$ cat src/rtl/full_adder_behavioral.sv
// One-bit full-adder cell: the per-bit combinational stage shared by the serial adder.
module full_adder_behavioral (
  input  logic a,
  input  logic b,
  input  logic cin,
  output logic sum,
  output logic cout
);

  assign sum  = a ^ b ^ cin;
  assign cout = (a & b) | (cin & (a ^ b));

endmodule

$ cat src/rtl/serial_adder.sv
// Bit-serial LSB-first adder: one full-adder cell plus carry flop, WIDTH cycles per add.
// state | meaning
// IDLE  | waiting for start; last result held on sum/carry_out
// RUN   | one bit pair added per cycle, busy=1
// DONE  | one-cycle done pulse; start here is accepted like IDLE
module serial_adder #(
  parameter int WIDTH = 8
) (
  input  logic             clk,
  input  logic             rst,
  input  logic             start,
  input  logic [WIDTH-1:0] a,
  input  logic [WIDTH-1:0] b,
  input  logic             carry_in,
  output logic             busy,
  output logic             done,
  output logic [WIDTH-1:0] sum,
  output logic             carry_out
);

  localparam int CW = $clog2(WIDTH + 1);

  typedef enum logic [1:0] {
    IDLE = 2'd0,
    RUN  = 2'd1,
    DONE = 2'd2
  } state_t;

  state_t           state_q, state_d;
  logic [WIDTH-1:0] sh_a, sh_b, acc, acc_nxt;
  logic [WIDTH:0]   acc_ext;
  logic             carry_q;
  logic [CW-1:0]    cnt;
  logic             fa_sum, fa_carry, last_bit, load;

  full_adder_behavioral u_fa (
    .a    (sh_a[0]),
    .b    (sh_b[0]),
    .cin  (carry_q),
    .sum  (fa_sum),
    .cout (fa_carry)
  );

  // New bit enters at the MSB; written via a wide concat so WIDTH=1 needs no empty slice.
  assign acc_ext  = {fa_sum, acc};
  assign acc_nxt  = acc_ext[WIDTH:1];
  assign last_bit = (cnt == CW'(WIDTH - 1));

  always_comb begin
    state_d = state_q;
    load    = 1'b0;
    case (state_q)
      IDLE, DONE: begin
        if (start) begin
          state_d = RUN;
          load    = 1'b1;
        end else begin
          state_d = IDLE;
        end
      end
      RUN:     if (last_bit) state_d = DONE;
      default: state_d = IDLE;
    endcase
  end

  assign busy = (state_q == RUN);
  assign done = (state_q == DONE);

  always_ff @(posedge clk) begin
    if (rst) begin
      state_q   <= IDLE;
      sh_a      <= '0;
      sh_b      <= '0;
      acc       <= '0;
      carry_q   <= 1'b0;
      cnt       <= '0;
      sum       <= '0;
      carry_out <= 1'b0;
    end else begin
      state_q <= state_d;
      if (load) begin
        sh_a    <= a;
        sh_b    <= b;
        carry_q <= carry_in;
        cnt     <= '0;
        acc     <= '0;
      end else if (state_q == RUN) begin
        sh_a    <= sh_a >> 1;
        sh_b    <= sh_b >> 1;
        carry_q <= fa_carry;
        acc     <= acc_nxt;
        cnt     <= cnt + CW'(1);
        // Publish the whole result at once, straight from the final bit, so done lands at WIDTH+1.
        if (last_bit) begin
          sum       <= acc_nxt;
          carry_out <= fa_carry;
        end
      end
    end
  end

endmodule

$ cat config.mk
export PLATFORM = asap7
export DESIGN_NAME = serial_adder
export DESIGN_NICKNAME = d
export VERILOG_FILES = /design/src/rtl/full_adder_behavioral.sv /design/src/rtl/serial_adder.sv
export SDC_FILE = /design/constraint.sdc
export NUM_CORES = 1
export LEC_CHECK = 0
export BUFFER_PORTS_ARGS = -buffer_cell BUFx2_ASAP7_75t_R
export CORE_MARGIN = 3
export CORE_UTILIZATION = 51
export CORNER = TC
export CTS_CLUSTER_SIZE = 20
export DETAILED_ROUTE_END_ITERATION = 16
export PLACE_DENSITY = 0.82
export SYNTH_ARGS = -nofsm -noshare
export SYNTH_HDL_FRONTEND = slang
export SYNTH_SLANG_ARGS = --single-unit
$ cat constraint.sdc
# times in ps, capacitances in fF
create_clock -name clk -period 210 [get_ports clk]
set_input_delay 21 -clock clk [delete_from_list [all_inputs] [get_ports clk]]
set_output_delay 21 -clock clk [all_outputs]
set_load 3 [all_outputs]
Word level (Yosys, flattened, before mapping)
Index checks and enable logic that the tools add are counted.
{ "classes": {"n_eq_ne": 4, "n_reduce_logical": 5, "n_bitwise": 6, "muxes": 11, "addsub": 1} }
{ "ops": {"columns": ["op", "count"], "rows": [
  ["8-bit two-way mux", 4],
  ["1-bit two-way mux", 5],
  ["4-bit by 1-bit adder with 4-bit output, second input constant", 1],
  ["4-bit by 3-bit == test with 1-bit output, second input constant", 1],
  ["2-bit case mux with 2 select lines", 1],
  ["2-bit OR reduction", 2],
  ["3-bit AND reduction", 1],
  ["1-bit AND", 2],
  ["2-bit by 1-bit == test with 1-bit output, second input constant", 1],
  ["2-bit == test, second input constant", 1],
  ["2-bit logical NOT", 1],
  ["2-bit two-way mux", 1],
  ["2-bit by 1-bit != test with 1-bit output, second input constant", 1],
  ["2-bit nonzero test", 1],
  ["1-bit bitwise XOR", 2],
  ["1-bit inverter", 1],
  ["1-bit OR", 1]
]} }
{ "word_totals": {"reg_bits": 40, "inputBits": 20, "out_inout_bits": 11} }

Logic depth before layout (Yosys ltp)
Gate-level depths: netlist (run 1).
{ "logic_depth": {"ltp_word": 5, "mapped_depth": 6, "mapped_depth_nobuf": 5} }

Cells and area by module
A second synthesis (run 1) with hierarchy kept.
{ "hier_totals": {"cells_unflattened": 196, "hier_area_um2": 26.842} }
{ "by_module_without_submodules": {"columns": ["module", "cells_per_inst", "area_each_um2", "n_inst"], "rows": [
  ["serial_adder", 193, 26.492, 1],
  ["full_adder_behavioral", 3, 0.350, 1]
]} }

Worst setup path after synthesis (run 1)
No wires, ideal clock.
{ "synth_path": {"path_type": "reg-to-reg", "startpoint": "register cnt[0]", "endpoint": "register sum[1]", "slack_ps": -7.6, "synth_period_minus_slack_ps": 217.6, "arrival_time_ps": 197.3, "required_time_ps": 189.7, "path_buffers": 1, "stages_incl_launch_ff": 5, "path_cell_list": "DFFHQNx1 -> OR3x2 -> OR4x1 -> BUFx6f -> AOI221x1"} }
{ "synth_between": {"elab_chain_cells": 2} }
{ "synth_rtl": {"columns": ["item", "line", "text"], "rows": [
  ["start, declared", "serial_adder.sv:33", "logic [CW-1:0] cnt;"],
  ["start signal, assigned", "serial_adder.sv:92", "cnt <= cnt + CW'(1);"],
  ["4-bit by 3-bit == test with 1-bit output", "serial_adder.sv:47", "assign last_bit = (cnt == CW'(WIDTH - 1));"],
  ["3-bit AND reduction (no line)", null, null],
  ["end signal, assigned", "serial_adder.sv:95", "sum <= acc_nxt;"],
  ["end, declared", "serial_adder.sv:17", "output logic [WIDTH-1:0] sum,"]
]} }
No other way between the ends.
A chain may end at the register's enable or synchronous reset.

Worst setup path after layout (run 1)
{ "layout_path": {"startpoint": "register state_q[0]", "endpoint": "output done"} }
{ "layout_between": {"elab_chain_cells": 1} }
{ "layout_rtl": {"columns": ["item", "line", "text"], "rows": [
  ["start, declared", "serial_adder.sv:29", "state_t state_q, state_d;"],
  ["start signal, assigned", "serial_adder.sv:80", "state_q <= state_d;"],
  ["2-bit == test", "serial_adder.sv:67", "assign done = (state_q == DONE);"],
  ["end, declared", "serial_adder.sv:16", "output logic done,"]
]} }
No other way between the ends.

==> impl_results.md, run 1 <==
- Clock buffer count from CTS: 5
- Worst-Skew Late Latency: ~55 ps
- RSZ-0062 raised after global routing: yes
- Share of layout cells above drive strength 1: between 40% and 50%
- FP Rows: 25
- Hold WS: 5.155 ps
- Htree depth: 2
- # diodes: 0
- Crit path required time: between 150 and 200 ps
- Final worst path period share: 106.4%
- Yosys warns: 1
- Reg clk slew, reported paths: 40 ps
- I/O pin cnt: 31
- Post-Syn Nets: roughly 210
- Root buffer cell: BUFx2
- CTS tree: done
- DP HPWL: 407.5 um
- Crit end category: output port
- Placed Instance Area: 30.46 um2
- Number of remaining DRC errors: 0
- Post-synthesis compound-gate area fraction: 32.37%
- Die area: 175.4 um2
- CP Max Fanout: 4
- Max Slew Vio Count: 0
- First drt pass iteration count: 3
- # setup viols final: 13
- GRT Residual Overflow: 0
- M4 wire length: approximately 67 um
- Seq/Total Area, Yosys: 42.51%
- Mapped Avg Cell Area: 0.1393 um2
- PwrDens: roughly 13000 nW/um2
- Via density: 6.671
- Fmax: 4476 MHz
- Commonest cells after routing, fill and taps aside: 50 x BUFx2, 38 x DFFHQNx1, 31 x INVx1
- Design Power: 463.0 uW
- VDD IR max: 3434 uV
- Die Y: 13.24 um
- Seq cells post-synth: 39
- Worst setup SP type: flip-flop
- # nets final: 280
- Adder-Cell Fraction of Synth Area: 0.7629%
- Slowest library cell on the worst path: DFFHQNx2
- Worst hold-check path type: input port to flip-flop
- DR vias: between 2000 and 2500
- Status: finished, violations left
- CP Buf/Inv Count: 2
- Die width: 13.24 um
- IO Port Bufs: 30
- Routed length per instance: 1.968 um
- Max_cap viols: 0
- Vias in the first global route: 1934
- CP delay by family, top: flip-flops
- Clock buffer depth: 2
- Fin worst setup slack: -13.43 ps
- Leak Pwr: 31.09 nW
- Crit path cell chain: BUFx6f -> AND2x4 -> BUFx6f
- Distinct cells, synth: 26
- Post-synthesis xor/xnor area fraction: 0%
- First-pass GRT wire length: 945 um
- Crit path time final: 223.4 ps
- Final instance area: 34.73 um2
- GPL Wtd Cong: 0.5045
- Syn Std Cell Area: 26.75 um2
- Simple-gate share of the synthesized area: a little over an eighth
- Main combinational cell family by area after synthesis: compound AO/OA/AOI/OAI gates
- Mapped Cells: 192
- Leading cell type in the layout, fill and taps excluded: BUFx2
- Largest net degree at the start of global routing: 18
- Clock skew: roughly 5.0 ps
- Critical path class: flip-flop to output port
- M2 WL: 231 um
- Worst-Margin Slew: roughly 80 ps
- Routed WL: approximately 600 um
- Post-DRT Antenna Nets: 0
- Final hold violations: 0
- Overall Global Routing Usage: 4.087%
- Crit path arrival time: 202 ps
- CTS sink cnt: 39
- Layout Utilization: between 70% and 80%
- Syn-to-layout area delta: 29.81%
- M3 wire len: approximately 290 um
- CP dominant cell by count: BUFx6f
- Failing checks: setup timing
- Slew Limit Headroom: 74.70%
- CORE AREA: 48.48 um2
- DRT iter0 DRCs: 57
- Initial Utilization: 55.19%
- Slowest stage delay, CP: a little over 80 ps
state kept, by name (all words and copies together) (netlist names):
name,count
sum,8
cnt,4
state_q,2
carry_q,1
sh_a,8
carry_out,1
acc,7
sh_b,8
stage by stage:
stage | TNS (ps) | std cells | setup slack [ps]
floorplan | -19.02 | 192 | -2.717
global placement | 0 | 271 | 7.170
detailed placement | 0 | 271 | 6.640
CTS | -56.25 | 304 | -11.88
global route | -90.17 | 310 | -19.43
finish | -33.23 | 310 | -13.43
worst register-to-register path, delay by kind of cell, from the launching register on:
kind	cells	stage delay, ps
buf+inv	1	29
compound gates	1	23
simple gates	1	63
flops	1	82
final timing paths:
check / startpoint / endpoint / slack, ps / cells after the start
setup / recovery: state_q[0] / done / -13 / 3
hold / removal: start / sh_a[7] / 5 / 3
setup reg to reg: state_q[0] / sum[5] / -2 / 3
hold reg to reg: acc[2] / acc[2] / 57 / 1
synthesized netlist by cell type, drive strengths merged:
library cell	n	area, um2
AOI211	14	2.449
DFFHQN	39	11.37
OA31	2	0.4374
BUF	17	1.458
AND5	1	0.1166
OAI21	2	0.2333
NOR2	2	0.1750
NAND2	2	0.1750
OR4	1	0.1021
OR3	9	0.8019
FA	1	0.2041
OA211	7	0.8165
OR5	2	0.2333
OA21	6	0.6124
AO32	15	1.750
AO31	1	0.2333
AND2	11	0.9623
AND3	11	0.9623
AO21	8	0.6998
INV	34	1.531
AOI221	7	1.429
kinds of logic after synthesis:
family | Yosys count
compound gates | 62
fa+ha+maj | 1
buf+inv | 51
simple gates | 39
flops | 39
layer usage:
metal	vias to the layer above	GRT usage (%)	part of all wire, %
M1	817	-	-
M2	1104	8.640	38
M3	124	7.731	47
M4	23	1.892	11
M5	0	1.629	4.1
M6	0	0	0
M7	-	0	0
where the power goes:
part	switching [mW]	leakage (nW)	total, mW	internal (mW)
Combinational	0.0430	21.5	0.0933	0.0503
Sequential	0.00657	8.74	0.241	0.235
Clock	0.0791	0.853	0.128	0.0493
Total	0.129	31.1	0.463	0.334
area by class of cell:
type	instances	area (um2)
Fill cell	210	13.75
Clock inverter	2	0.1750
Multi-Input combinational cell	102	12.76
Clock buffer	6	0.5686
Inverter	34	1.545
Timing Repair Buffer	77	6.838
Tap cell	50	1.458
Sequential cell	39	11.39
what timing repair did:
| action | in CTS | in global routing |
|---|---|---|
| setup endpoints to repair | 9 | 34 |
| hold buffers | 16 | 1 |
| hold endpoints to repair | 22 | 1 |
| setup buffers | 10 | 5 |
| pin swaps | 3 | 11 |
| gates resized for setup | 15 | 9 |
(Power assumes the default switching activity.)
==> run 2, diff against run 1 <==
--- a/config.mk
+++ b/config.mk
@@ -7,11 +7,12 @@
 export LEC_CHECK = 0
 export BUFFER_PORTS_ARGS = -buffer_cell BUFx2_ASAP7_75t_R
 export CORE_MARGIN = 3
-export CORE_UTILIZATION = 51
+export CORE_UTILIZATION = 57
 export CORNER = TC
+export CTS_CLUSTER_DIAMETER = 20
 export CTS_CLUSTER_SIZE = 20
 export DETAILED_ROUTE_END_ITERATION = 16
-export PLACE_DENSITY = 0.82
+export PLACE_DENSITY = 0.86
 export SYNTH_ARGS = -nofsm -noshare
 export SYNTH_HDL_FRONTEND = slang
 export SYNTH_SLANG_ARGS = --single-unit
==> constraint.sdc (replaced) <==
# times in ps, capacitances in fF
create_clock -name clk -period 240 [get_ports clk]
set_input_delay 24 -clock clk [delete_from_list [all_inputs] [get_ports clk]]
set_output_delay 24 -clock clk [all_outputs]
set_load 3 [all_outputs]
==> run 2 against run 1 <==
Against the previous run: the flow now finishes without violations; final cell count is 6.8% lower; clock skew is 1.4 ps higher; global-route usage is 0.17 points lower; die area is 5.8% lower; sequential share of layout area is 2.4 points higher; combinational power is 27% lower; setup slack better by 19 ps; core utilization is 1.6 points higher; largest power group unchanged.
==> impl_results.md, run 2 (synthesized netlist as in run 1, its figures left out) <==
- VDD IR max: approximately 3500 uV
- Status: complete, no violations
- DR vias: 1911
- Placed Instance Area: 29.82 um2
- Post-Layout Cell Count: 289
- Die area: 165.1 um2
- Worst-Margin Slew: 78.12 ps
- GRT Residual Overflow: 0
- IO Port Bufs: 30
- Die width: 12.85 um
- GPL Wtd Cong: about 0.5
- RSZ-0062 raised after global routing: yes
- CP Max Fanout: 15
- Routed WL: 534 um
- Overall Global Routing Usage: under 10%
- GRT M4 Usage: 2.331%
- Worst Setup SP: state_q[0]
- Clock skew: 6.316 ps
- PwrDens: 12760 nW/um2
- Placed cells: between 200 and 300
- DP HPWL: 387.2 um
- Final worst path period share: 97.84%
- Largest net degree at the start of global routing: 17
- Slowest stage delay, CP: 68 ps
- Crit end category: output port
- Routed length per instance: between 1.5 and 2 um
- M3 wire len: around 220 um
- Initial Utilization: 60.68%
- Root buffer cell: BUFx2
- Max_cap viols: 0
- Worst setup SP type: flip-flop
- Design Power: 412.1 uW
- CP delay by family, top: flip-flops
- Most utilized layer in the global route result: M2
- CTS tree: done
- M4 wire length: roughly 70 um
- Fmax: 4259 MHz
- Hold WS: 2.272 ps
- FP Rows: 24
- Vias in the first global route: between 1500 and 2000
- Crit path time final: 234.8 ps
- Leading cell type in the layout, fill and taps excluded: BUFx2
- # nets final: 261
- # diodes: 0
- # setup viols final: 0
- Worst hold-check path type: input port to flip-flop
- I/O pin cnt: 31
- CORE AREA: 44.09 um2
- Final hold violations: 0
- Largest registers: sh_a: 8 flops, sh_b: 8 flops, sum: 8 flops
- Via density: roughly 6.6
- Slowest library cell on the worst path: DFFHQNx1
- First-pass GRT wire length: 844 um
- Slew Limit Headroom: roughly three quarters
- M2 GRT Util: 9.085%
- Worst R2R Start: state_q[0]
- M3 Use GR: 6.545%
- Clock buffer depth: 2
- Final instance area: 32.29 um2
- CP Buf/Inv Count: 2
- M2 WL: 210 um
- Max Slew Vio Count: 0
- Layout Utilization: approximately three quarters
- First drt pass iteration count: 3
- Clock buffer count from CTS: 5
- CTS sink cnt: 39
- DRT iter0 DRCs: just over 60
- Post-DRT Antenna Nets: 0
- Hold Path Origin: b[0]
- Leak Pwr: around 27 nW
- Commonest cells after routing, fill and taps aside: 47 x BUFx2, 39 x DFFHQNx1, 31 x INVx1
- Crit path cell chain: BUFx3 -> AND2x2 -> BUFx2
- Die Y: 12.85 um
- Crit path arrival time: 211 ps
- Share of layout cells above drive strength 1: 40.66%
- Worst-Skew Late Latency: 55 ps
- Reg clk slew, reported paths: 40 ps
- Critical path class: flip-flop to output port
- Syn-to-layout area delta: 20.71%
- Crit path required time: 216 ps
- Htree depth: 2
- Number of remaining DRC errors: 0
==> run 2: cell types whose count changed in the layout (fill, tap and decap cells not counted), moves of 2 or more <==
cell | before | now
BUFx12f | 2 | 0
BUFx4f | 2 | 0
AND2x4 | 2 | 0
BUFx6f | 6 | 2
BUFx3 | 22 | 14
AND2x2 | 9 | 11
BUFx2 | 50 | 47
==> run 2: cell type report <==
| class | instances | area (um2) |
|---|---|---|
| sequential | 39 | 11.37 |
| clock buffer | 6 | 0.8019 |
| inverter | 34 | 1.545 |
| tap | 48 | 1.400 |
| timing repair buffer | 58 | 4.578 |
| multi-input combinational | 102 | 12.45 |
| clock inverter | 2 | 0.1458 |
| fill | 189 | 11.80 |
==> run 2: report_power, final <==
group	switching, mW	internal (mW)	leakage [nW]
logic	0.0344	0.0339	17.2
clock network	0.0674	0.0659	1.21
registers	0.00524	0.205	8.68
total	0.107	0.305	27.1
==> run 2: worst min-delay path: cells and delay by family <==
kind                   cells  cell delay (ps)
AO/OA/AOI/OAI              2               32
buffers and inverters      2               21
==> run 2: worst paths after layout <==
check / endpoint / slack (ps) / cells past startpoint
setup / recovery: done / 5 / 3
hold / removal: sh_b[0] / 2 / 4
setup reg to reg: sh_b[3] / 6 / 5
hold reg to reg: acc[5] / 56 / 1
==> run 2: routing by layer <==
layer / vias up / part of all wire, %
M1: 779 / -
M2: 1000 / 39
M3: 113 / 42
M4: 19 / 13
M5: 0 / 5.4
M6: 0 / 0
M7: - / 0
==> run 2: repair_timing <==
item | 4_1_cts | 5_1_grt
hold buffers | 5 | 6
setup endpoints to repair | 2 | 2
hold endpoints to repair | 5 | 6
setup buffers | 4 | 2
gates resized for setup | 5 | 0
gates cloned | 1 | 0
==> run 2: through the flow <==
step / setup slack [ps] / TNS [ps]
final: 5.188 / 0
after global routing: -3.596 / -6.139
after CTS: 4.518 / 0
after detailed placement: 25.30 / 0
after global placement: 28.58 / 0
after floorplan: 22.44 / 0
==> run 3, diff against run 2 <==
--- a/config.mk
+++ b/config.mk
@@ -13,6 +13,7 @@
 export CTS_CLUSTER_SIZE = 20
 export DETAILED_ROUTE_END_ITERATION = 16
 export PLACE_DENSITY = 0.86
+export SETUP_SLACK_MARGIN = 10.0
 export SYNTH_ARGS = -nofsm -noshare
 export SYNTH_HDL_FRONTEND = slang
 export SYNTH_SLANG_ARGS = --single-unit
==> run 3 against run 2 <==
Against the previous run: die area unchanged; combinational power rose by 16%; power up 3.3%; critical endpoint is now busy; critical path type unchanged.
==> impl_results.md, run 3 (synthesized netlist as in run 1, its figures left out) <==
- Status: complete, no violations
- I/O pin cnt: 31
- DRT iter0 DRCs: 56
- GRT Residual Overflow: 0
- # diodes: 0
- Clock skew: 6.736 ps
- Die width: 12.85 um
- Final worst path period share: 97.68%
- Commonest cells after routing, fill and taps aside: 46 x BUFx2, 39 x DFFHQNx1, 31 x INVx1
- Fin worst setup slack: 5.571 ps
- Number of remaining DRC errors: 0
- Max Slew Vio Count: 0
- CTS sink cnt: 39
- Clock buffer count from CTS: 5
- Routed WL: 602 um
- Crit path required time: roughly 220 ps
- Overall Global Routing Usage: 3.921%
- Vias in the first global route: 1757
- Worst-Skew Late Latency: 57 ps
- Worst hold-check path type: input port to flip-flop
- Reg clk slew, reported paths: 41 ps
- Dpl ws: 25.30 ps
- Final hold violations: 0
- DR vias: between 2000 and 2500
- VDD IR max: 3791 uV
- Crit path time final: around 230 ps
- Switching share of power: 26.37%
- Root buffer cell: BUFx2
- Routed length per instance: approximately 2 um
- Die Y: 12.85 um
- Htree depth: 2
- Leak Pwr: 29.54 nW
- Fmax: 4266 MHz
- Initial Utilization: 60.68%
- Via density: 6.861
- Sequential Power Share: 49.6%
- Worst setup SP type: flip-flop
- Die area: about 170 um2
- CORE AREA: ~44 um2
- Share of layout cells above drive strength 1: between 40% and 50%
- # setup viols final: 0
- CTS tree: done
- Combinational share of power: between 10% and 20%
- RSZ-0062 raised after global routing: yes
- Worst-Margin Slew: 78.73 ps
- Syn-to-layout area delta: 26.43%
- Crit end category: output port
- First drt pass iteration count: 3
- First-pass GRT wire length: between 800 and 900 um
- Clock buffer depth: 2
- Crit path arrival time: 210 ps
- # nets final: 274
- IO Port Bufs: 30
- Largest net degree at the start of global routing: 17
- DP HPWL: 387.2 um
- Post-DRT Antenna Nets: 0
- Clk pwr share: between 30% and 40%
- Slew Limit Headroom: 75.40%
- Net Switching: 112.2 uW
- FP Rows: 24
- Hold WS: 1.376 ps
- Internal: 313.4 uW
- Leading cell type in the layout, fill and taps excluded: BUFx2
- Critical path class: flip-flop to output port
- CP Max Fanout: 4
- PwrDens: roughly 13000 nW/um2
- Largest registers: sh_a: 8 flops, sh_b: 8 flops, sum: 8 flops
- Max_cap viols: 0
- GPL Wtd Cong: 0.4997
[run 3: metal layers]
metal | wire, um | GRT usage [%] | up-vias
M7 | 0 | 0 | -
M1 | - | - | 806
M5 | 30 | 1.222 | 0
M3 | 265 | 6.582 | 157
M2 | 224 | 9.085 | 1087
M4 | 82 | 2.331 | 22
M6 | 0 | 0 | 0
[run 3: path summary, 6_finish.rpt]
kind                                 start  endpoint  slack [ps]  cells past startpoint
worst max register to register  state_q[0]    sum[4]           9                      4
worst max-delay path            state_q[0]      busy           6                      4
worst min register to register      acc[5]    acc[5]          56                      1
worst min-delay path                  b[0]   sh_b[0]           1                      4
[run 3: repair_timing]
action | CTS | global route
endpoints found under the hold margin | 5 | 6
hold buffers | 5 | 6
gates resized for setup | 5 | 12
pin swaps | 0 | 4
cloned | 1 | 2
setup buffers | 5 | 12
setup endpoints to repair | 2 | 10
[run 3: critical path: stages, from the launching register on]
cell	delay (ps)
DFFHQNx1	79
INVx3	19
NAND2x2	21
INVx2	13
BUFx6f	19
[run 3: power by group through the flow]
stage	Clock (mW)	Sequential (mW)	Combinational, mW
floorplan	0	0.219	0.0528
global route	0.141	0.211	0.0829
detailed placement	0	0.219	0.0637
CTS	0.134	0.210	0.0664
global placement	0	0.219	0.0632
finish	0.135	0.211	0.0795
[run 3: cell type report]
cell class	count	area, um2
multi-input combinational	103	12.67
sequential	39	11.37
fill	175	10.26
timing repair buffer	70	5.876
inverter	34	1.560
tap	48	1.400
clock buffer	6	0.8019
clock inverter	2	0.1458
[run 3: stage by stage]
stage	total power, mW	cell area [um2]	std cells	TNS [ps]	utilization [%]
floorplan	0.2715	26.75	192	0	-
global placement	0.2824	29.82	263	0	67.63
detailed placement	0.2832	29.82	263	0	67.63
CTS	0.4109	31.77	282	0	72.06
global route	0.4358	33.83	302	-1.575	76.72
finish	0.4256	33.83	302	0	76.72
